--- config.mk ---
export PLATFORM = asap7
export DESIGN_NAME = led_mode_sel_flat
export DESIGN_NICKNAME = d
export VERILOG_FILES = /design/src/rtl/led_mode_sel_if.sv /design/src/rtl/led_mode_sel.sv /design/src/flat_wrapper.sv
export SDC_FILE = /design/constraint.sdc
export NUM_CORES = 1
export LEC_CHECK = 0
export ABC_AREA = 0
export ABC_CLOCK_PERIOD_IN_PS = 490
export BUFFER_PORTS_ARGS = -buffer_cell BUFx4_ASAP7_75t_R
export CORE_UTILIZATION = 45
export CORNER = TC
export DETAILED_ROUTE_END_ITERATION = 16
export PLACE_DENSITY = 0.69
export SLEW_MARGIN = 20
export SYNTH_ARGS = -nofsm -noshare
export SYNTH_HDL_FRONTEND = slang
export SYNTH_SLANG_ARGS = --single-unit
--- constraint.sdc ---
# times in ps, capacitances in fF
create_clock -name clk -period 490 [get_ports clk]
set_input_delay 147 -clock clk [delete_from_list [all_inputs] [get_ports clk]]
set_output_delay 147 -clock clk [all_outputs]
set_load 0.5 [all_outputs]
--- src/rtl/led_mode_sel_if.sv ---
// Signal bundle between the LED mode selector, its key input, the per-mode
// pattern drivers and the LED pins.
interface led_mode_sel_if;
  logic        key_n;
  logic [31:0] mode_led_bus;
  logic [3:0]  drv_rst_n;
  logic [1:0]  mode;
  logic [7:0]  led_out;

  modport master (
    output key_n,
    output mode_led_bus,
    input  drv_rst_n,
    input  mode,
    input  led_out
  );

  modport slave (
    input  key_n,
    input  mode_led_bus,
    output drv_rst_n,
    output mode,
    output led_out
  );
endinterface

--- src/rtl/led_mode_sel.sv ---
// LED mode selector: debounced key advances the mode, muxes the selected driver's
// pattern onto the pins and holds the other drivers in reset. Optional: LED_MODE_SEL_AUTO_EN.
module led_mode_sel #(
  parameter int N_MODES         = 4,
  parameter int DEBOUNCE_CYCLES = 20000,
  parameter int SWRST_CYCLES    = 4,
  parameter int AUTO_PERIOD     = 1000000
) (
  input logic           clk,
  input logic           rst_n,
  led_mode_sel_if.slave bus
);

  localparam int DW = $clog2(DEBOUNCE_CYCLES);
  localparam int SW = $clog2(SWRST_CYCLES + 1);

  localparam logic [DW-1:0] DB_LAST        = DW'(DEBOUNCE_CYCLES - 1);
  localparam logic [SW-1:0] SW_INIT_LAST   = SW'(SWRST_CYCLES);
  localparam logic [SW-1:0] SW_SWITCH_LAST = SW'(SWRST_CYCLES - 1);
  localparam logic [1:0]    MODE_LAST      = 2'(N_MODES - 1);
  localparam logic [3:0]    DRV_MASK       = 4'((1 << N_MODES) - 1);

  typedef enum logic [1:0] {
    ST_INIT   = 2'd0,
    ST_RUN    = 2'd1,
    ST_SWITCH = 2'd2
  } state_t;

  state_t        state_r, state_nxt;
  logic [1:0]    mode_r, mode_nxt;
  logic [SW-1:0] sw_cnt_r, sw_cnt_nxt;
  logic [3:0]    drv_r, drv_nxt;
  logic [7:0]    led_r, led_nxt;

  logic          key_meta_r, key_sync_r, key_stable_r;
  logic [DW-1:0] db_cnt_r;
  logic          press_s, auto_hit_s, advance_s;
  logic [1:0]    next_mode_s;

  function automatic logic [3:0] drv_one_hot(input logic [1:0] m);
    drv_one_hot = (4'b0001 << m) & DRV_MASK;
  endfunction

  // Key synchronizer and debounce filter.
  always_ff @(posedge clk or negedge rst_n) begin
    if (!rst_n) begin
      key_meta_r   <= 1'b1;
      key_sync_r   <= 1'b1;
      key_stable_r <= 1'b1;
      db_cnt_r     <= {DW{1'b0}};
    end else begin
      key_meta_r <= bus.key_n;
      key_sync_r <= key_meta_r;
      if (key_sync_r == key_stable_r) begin
        db_cnt_r <= {DW{1'b0}};
      end else if (db_cnt_r == DB_LAST) begin
        key_stable_r <= key_sync_r;
        db_cnt_r     <= {DW{1'b0}};
      end else begin
        db_cnt_r <= db_cnt_r + {{(DW-1){1'b0}}, 1'b1};
      end
    end
  end

  // Only the falling edge of the filtered key is an event.
  assign press_s = (key_sync_r != key_stable_r) && (db_cnt_r == DB_LAST) &&
                   (key_sync_r == 1'b0);

`ifdef LED_MODE_SEL_AUTO_EN
  localparam logic [23:0] AUTO_LAST = 24'(AUTO_PERIOD - 1);
  logic [23:0] auto_cnt_r;

  assign auto_hit_s = (state_r == ST_RUN) && (auto_cnt_r == AUTO_LAST);

  // Auto-advance timer: runs only in RUN, restarts on every advance.
  always_ff @(posedge clk or negedge rst_n) begin
    if (!rst_n) begin
      auto_cnt_r <= 24'd0;
    end else if ((state_r != ST_RUN) || advance_s) begin
      auto_cnt_r <= 24'd0;
    end else begin
      auto_cnt_r <= auto_cnt_r + 24'd1;
    end
  end
`else
  assign auto_hit_s = 1'b0;
`endif

  assign advance_s   = (state_r == ST_RUN) && (press_s || auto_hit_s);
  assign next_mode_s = (mode_r == MODE_LAST) ? 2'd0 : (mode_r + 2'd1);

  // Mode FSM state and output registers.
  always_ff @(posedge clk or negedge rst_n) begin
    if (!rst_n) begin
      state_r  <= ST_INIT;
      mode_r   <= 2'd0;
      sw_cnt_r <= {SW{1'b0}};
      drv_r    <= 4'b0000;
      led_r    <= 8'h00;
    end else begin
      state_r  <= state_nxt;
      mode_r   <= mode_nxt;
      sw_cnt_r <= sw_cnt_nxt;
      drv_r    <= drv_nxt;
      led_r    <= led_nxt;
    end
  end

  // Next-state logic. INIT counts one extra cycle so the first edge after
  // reset release is spent leaving reset, matching the documented release timing.
  always_comb begin
    state_nxt  = state_r;
    mode_nxt   = mode_r;
    sw_cnt_nxt = sw_cnt_r;
    drv_nxt    = drv_r;
    led_nxt    = led_r;
    case (state_r)
      ST_INIT: begin
        led_nxt = 8'h00;
        drv_nxt = 4'b0000;
        if (sw_cnt_r == SW_INIT_LAST) begin
          state_nxt  = ST_RUN;
          sw_cnt_nxt = {SW{1'b0}};
          drv_nxt    = drv_one_hot(mode_r);
        end else begin
          sw_cnt_nxt = sw_cnt_r + {{(SW-1){1'b0}}, 1'b1};
        end
      end
      ST_RUN: begin
        led_nxt = bus.mode_led_bus[{mode_r, 3'b000} +: 8];
        drv_nxt = drv_one_hot(mode_r);
        if (advance_s) begin
          state_nxt  = ST_SWITCH;
          mode_nxt   = next_mode_s;
          sw_cnt_nxt = {SW{1'b0}};
          drv_nxt    = 4'b0000;
        end else begin
          state_nxt = ST_RUN;
        end
      end
      ST_SWITCH: begin
        led_nxt = 8'h00;
        drv_nxt = 4'b0000;
        if (sw_cnt_r == SW_SWITCH_LAST) begin
          state_nxt  = ST_RUN;
          sw_cnt_nxt = {SW{1'b0}};
          drv_nxt    = drv_one_hot(mode_r);
        end else begin
          sw_cnt_nxt = sw_cnt_r + {{(SW-1){1'b0}}, 1'b1};
        end
      end
      default: begin
        state_nxt  = ST_INIT;
        mode_nxt   = 2'd0;
        sw_cnt_nxt = {SW{1'b0}};
        drv_nxt    = 4'b0000;
        led_nxt    = 8'h00;
      end
    endcase
  end

  assign bus.drv_rst_n = drv_r;
  assign bus.mode      = mode_r;
  assign bus.led_out   = led_r;

endmodule

--- src/flat_wrapper.sv ---
// flat-port wrapper written by rule: the top's interface ports become plain ports
module led_mode_sel_flat 
#(
  parameter int N_MODES         = 4,
  parameter int DEBOUNCE_CYCLES = 20000,
  parameter int SWRST_CYCLES    = 4,
  parameter int AUTO_PERIOD     = 1000000
)
  (clk, rst_n, bus_key_n, bus_mode_led_bus, bus_drv_rst_n, bus_mode, bus_led_out);
  led_mode_sel_if bus_i ();
  input logic clk;
  input logic rst_n;
  input wire logic [$bits(bus_i.key_n)-1:0] bus_key_n;
  input wire logic [$bits(bus_i.mode_led_bus)-1:0] bus_mode_led_bus;
  output wire logic [$bits(bus_i.drv_rst_n)-1:0] bus_drv_rst_n;
  output wire logic [$bits(bus_i.mode)-1:0] bus_mode;
  output wire logic [$bits(bus_i.led_out)-1:0] bus_led_out;
  assign bus_i.key_n = bus_key_n;
  assign bus_i.mode_led_bus = bus_mode_led_bus;
  assign bus_drv_rst_n = bus_i.drv_rst_n;
  assign bus_mode = bus_i.mode;
  assign bus_led_out = bus_i.led_out;
  led_mode_sel #(.N_MODES(N_MODES), .DEBOUNCE_CYCLES(DEBOUNCE_CYCLES), .SWRST_CYCLES(SWRST_CYCLES), .AUTO_PERIOD(AUTO_PERIOD)) u_core (.clk(clk), .rst_n(rst_n), .bus(bus_i));
endmodule
# [Word-level counts from Yosys, hierarchy flattened]
# Cells that the tools add are included.
# Widths: inputs -> output; s select.
[op_classes] eq_ne=11 n_reduce_logical=8 n_mux=18 add_sub_neg=3 shift=2 bitwise=3
[ops] operator="$shiftx 32x6->8" count=1
[ops] operator="$mux 15" count=2
[ops] operator="$add 15x1->15 const B" count=1
[ops] operator="$eq 15x15->1 const B" count=1
[ops] operator="$mux 4" count=3
[ops] operator="$pmux 4 s3" count=1
[ops] operator="$mux 2" count=5
[ops] operator="$mux 3" count=3
[ops] operator="$pmux 3 s3" count=1
[ops] operator="$mux 8" count=1
[ops] operator="$ne 2x1->1 const B" count=3
[ops] operator="$pmux 2 s3" count=1
[ops] operator="$reduce_and 2->1" count=3
[ops] operator="$eq 2x2->1 const B" count=2
[ops] operator="$pmux 2 s2" count=1
[ops] operator="$shl 1x2->4 const A" count=1
[ops] operator="$add 3x1->3 const B" count=1
[ops] operator="$eq 3x2->1 const B" count=1
[ops] operator="$eq 3x3->1 const B" count=1
[ops] operator="$logic_and 1x1->1" count=3
[ops] operator="$not 1->1" count=3
[ops] operator="$add 2x1->2 const B" count=1
[ops] operator="$eq 2x1->1 const B" count=1
[ops] operator="$logic_not 2->1" count=1
[ops] operator="3 further kinds" count=3
[word_totals] out_inout_bits=14 word_cells=54 in_bits=35 register_bits=37

# [Longest topological paths before layout]
[depth] depth_word=6 depth_mapped=6 ltp_nobuf=4

# [Least setup slack after synthesis]
# Ideal clock, no wire load.
[synth_timing] path_type="register to output" startpoint="register u_core.mode_r[0] (netlist: u_core.bus.mode[0])" endpoint="output bus_mode[0]" arrival_ps=142.0 path_slack_ps=201.0 stages_incl_launch_ff=4 path_buffers=2 t_required_ps=343.0 path_cell_list="DFFASRHQNx1 -> INVx1 -> BUFx2 -> BUFx2"
[synth_lines] item="start, declared" line_no="led_mode_sel.sv:30" source="logic [1:0] mode_r, mode_nxt;"
[synth_lines] item="start signal, assigned" line_no="led_mode_sel.sv:102" source="mode_r <= mode_nxt;"
[synth_lines] item="end, declared" line_no="flat_wrapper.sv:16" source="output wire logic [$bits(bus_i.mode)-1:0] bus_mode;"
# No word-level cell between the ends.

# [Worst setup path after layout]
[layout_timing] startpoint="register u_core.mode_r[1] (netlist: u_core.bus.mode[1])" endpoint="output bus_mode[1]"
# No word-level cell between the ends.

==> results.toml <==
[routing]
m4_length_um = 44
routedWlPerCell_um = 1.54
drt-vias-per-instance = 5.98
m2_length_um = 222
route.m3.wl_um = 243
drtAntennaViolNets = 0
drcViolationCount = 0
drt_iter0_drc = 31
vias = 2098
routed.top_layer = "M5"
drtPass1Iterations = 3
finalWirelength_um = 541

[place]
gp_congestion = 0.524
pre_cts_ws_ps = 156
dp_hpwl_um = 402
io_buffers = 48

[logic_synthesis]
synth.distinct_cells = 28
synth_seq_cells = 37
ys_seq_area_share_pct = 46.9
synth-warning-count = 1
avgSynthCellArea_um2 = 0.142
synth_top_area_share_pct = 46.9
syn_area_um2 = 29.9
post-synth-top-area-cell = "DFFASRHQNx1"
syn_inst = 210
synthTopCellsByArea = "DFFASRHQNx1 (47%), AND2x2 (7.9%), AO21x1 (5.3%), OA211x2 (5.1%), AND3x1 (3.8%)"

[critical_path]
r2r_slack_ps = 169
cp_max_fo = 13
path_cells = "INVx1, BUFx4"
worstReg2RegStart = "u_core.db_cnt_r[0]"
cpPeakStageDelay_ps = 98
critPathBufInv = 2
crit_cells = 2
cp_data_required_time_ps = 343
worstSetupEndpointType = "primary output"
worstSetupStartpointType = "flip-flop"
r2r_cells = 4
critPathKind = "reg2out"
cp.arrival_ps = 256
crit_start = "u_core.bus.mode[1]"
crit_path_top_delay_cell = "DFFASRHQNx1"
critical-path-top-delay-family = "buffers and inverters"

[pwr]
p_total_uw = 127
switching_power_uw = 42.0
ir_drop_mv = 0.922
switching_share_pct = 33.2
comb_power_share_pct = 16.6
clockPowerShare_pct = 36.9
p_int_uw = 84.4
p_seq_share_pct = 46.6
power.density_nw_per_um2 = 3340
leakagePower_nw = 28.7

[cells_and_area]
final_common_cell = "BUFx4"
mostFrequentLayoutCells = "BUFx4 (48), DFFASRHQNx1 (37), TIEHIx1 (37)"
ff_latch_area_um2 = 14.0
syn_to_final_growth_pct = 26.8
antenna_cells = 0
drive_gt1_share_pct = 42.0
final_net_count = 327
multi_input_area_um2 = 13.8
fillCellCount = 376

[grt]
grtUsageTotal_pct = 6.94
grt_max_degree = 38
grt_pass1_vias = 1981
grt_overflow = 0
grt_pass1_wl_um = 909

[clocking]
cts-buffers-inserted = 5
ctsHoldBuffers = 0
cts_setup_buffers = 0
cts.sinks = 37
clock_tree.root_cell = "BUFx2"
cts-htree-levels = 2
clkTransAtPathRegs_ps = 39
clk_path_buf_depth = 2
cts_tree = "built"
cts_resized = 0
clkLatencyLatePin_ps = 55

[hold_path]
holdPathStages = 1
hold_path.class = "reg2reg"
hp-start = "u_core.key_meta_r"

[floorplan]
die_h_um = 10.1
ios = 49
fp-row-count = 29
design.core.area_um2 = 63.4
initial_utilization_pct = 47.1
die_area_um2 = 103
die_w_um = 10.1

[timing]
tightest_slew_ps = 92.7
hold_viol = 0
slew_violations = 0
final.setup.tns_ps = 0
setup_violations = 0
period_minus_slack_ps = 403
max_freq_ghz = 2.48
setup_slack_ps = 87.2
finClkSkew_ps = 5.95
fin_crit_sh_pct = 82.2
slew_headroom_pct = 71.0
rsz0062_at_grt = "false"

[outcome]
status = "completed"

[run]
maxCapViolCount = 0
==> synth_stat cells <==
| cell | number |
|---|---|
| NOR3x1 | 2 |
| AO221x1 | 1 |
| OR4x2 | 2 |
| BUFx6f | 2 |
| NAND2x1 | 10 |
| AOI21x1 | 2 |
| OR4x1 | 4 |
| TIEHIx1 | 1 |
| AND3x1 | 13 |
| NOR2x1 | 1 |
| XNOR2x2 | 1 |
| OAI21x1 | 8 |
| BUFx3 | 1 |
| OR2x2 | 11 |
| XOR2x2 | 4 |
| OA211x2 | 13 |
| AND2x2 | 27 |
| OA21x2 | 3 |
| OA222x2 | 1 |
| OA31x2 | 1 |
| OR3x1 | 10 |
| BUFx2 | 8 |
| OR5x1 | 3 |
| AO221x2 | 1 |
| INVx1 | 24 |
| DFFASRHQNx1 | 37 |
| OR2x4 | 1 |
| AO21x1 | 18 |
==> cell families after synthesis <==
family,after synthesis,share of synthesized area (%)
simple gates,84,25.9
compound gates,48,17.6
flops,37,46.9
buf+inv,35,6.73
xor+xnor,5,2.68
other cells,1,0.146
==> layout make-up <==
cell class                      count  area share (%)
Inverter                           24            2.77
Clock buffer                        5           0.962
Sequential cell                    37            37.0
Tap cell                           58            4.46
Tie cell                           37            4.27
Multi-Input combinational cell    137            36.4
Clock inverter                      3           0.693
Timing Repair Buffer               50            13.4
==> stage by stage <==
stage	instance area [µm²]	std cells	util (%)	hold slack (ps)
CTS	37.9	351	59.7	45.7
finish	37.9	351	59.7	45.1
detailed placement	37.3	343	58.7	48.0
floorplan	31.4	246	-	46.6
global placement	37.3	343	58.7	47.7
global route	37.9	351	59.7	47.1
==> final timing paths <==
check                                     endpoint
min in group asynchronous       u_core.sw_cnt_r[0]
worst min-delay path             u_core.key_sync_r
worst max-delay path                   bus_mode[1]
worst min register to register   u_core.key_sync_r
worst max register to register  u_core.sw_cnt_r[2]
max in group asynchronous        u_core.key_meta_r
==> flip-flops by register name, indices dropped and copies added, names as in the netlist <==
name                  flops
u_core.bus.mode           2
u_core.key_sync_r         1
u_core.bus.drv_rst_n      4
u_core.key_meta_r         1
u_core.key_stable_r       1
u_core.bus.led_out        8
u_core.sw_cnt_r           3
u_core.db_cnt_r          15
u_core.state_r            2
==> power by group through the flow <==
| stage | registers [mW] | clock network, mW | logic (mW) |
|---|---|---|---|
| after floorplan | 0.0609 | 0 | 0.00959 |
| after global placement | 0.0610 | 0 | 0.0209 |
| after detailed placement | 0.0611 | 0 | 0.0209 |
| after CTS | 0.0589 | 0.0480 | 0.0210 |
| after global routing | 0.0590 | 0.0504 | 0.0222 |
| final | 0.0589 | 0.0466 | 0.0210 |
==> per-layer routing <==
layer  up-vias  global-route usage [%]
M6           0                       0
M1         835                       -
M7           -                       0
M2        1111                    16.7
M3         116                    12.4
M5           0                    3.09
M4          36                    2.15
(Power assumes the default switching activity.)
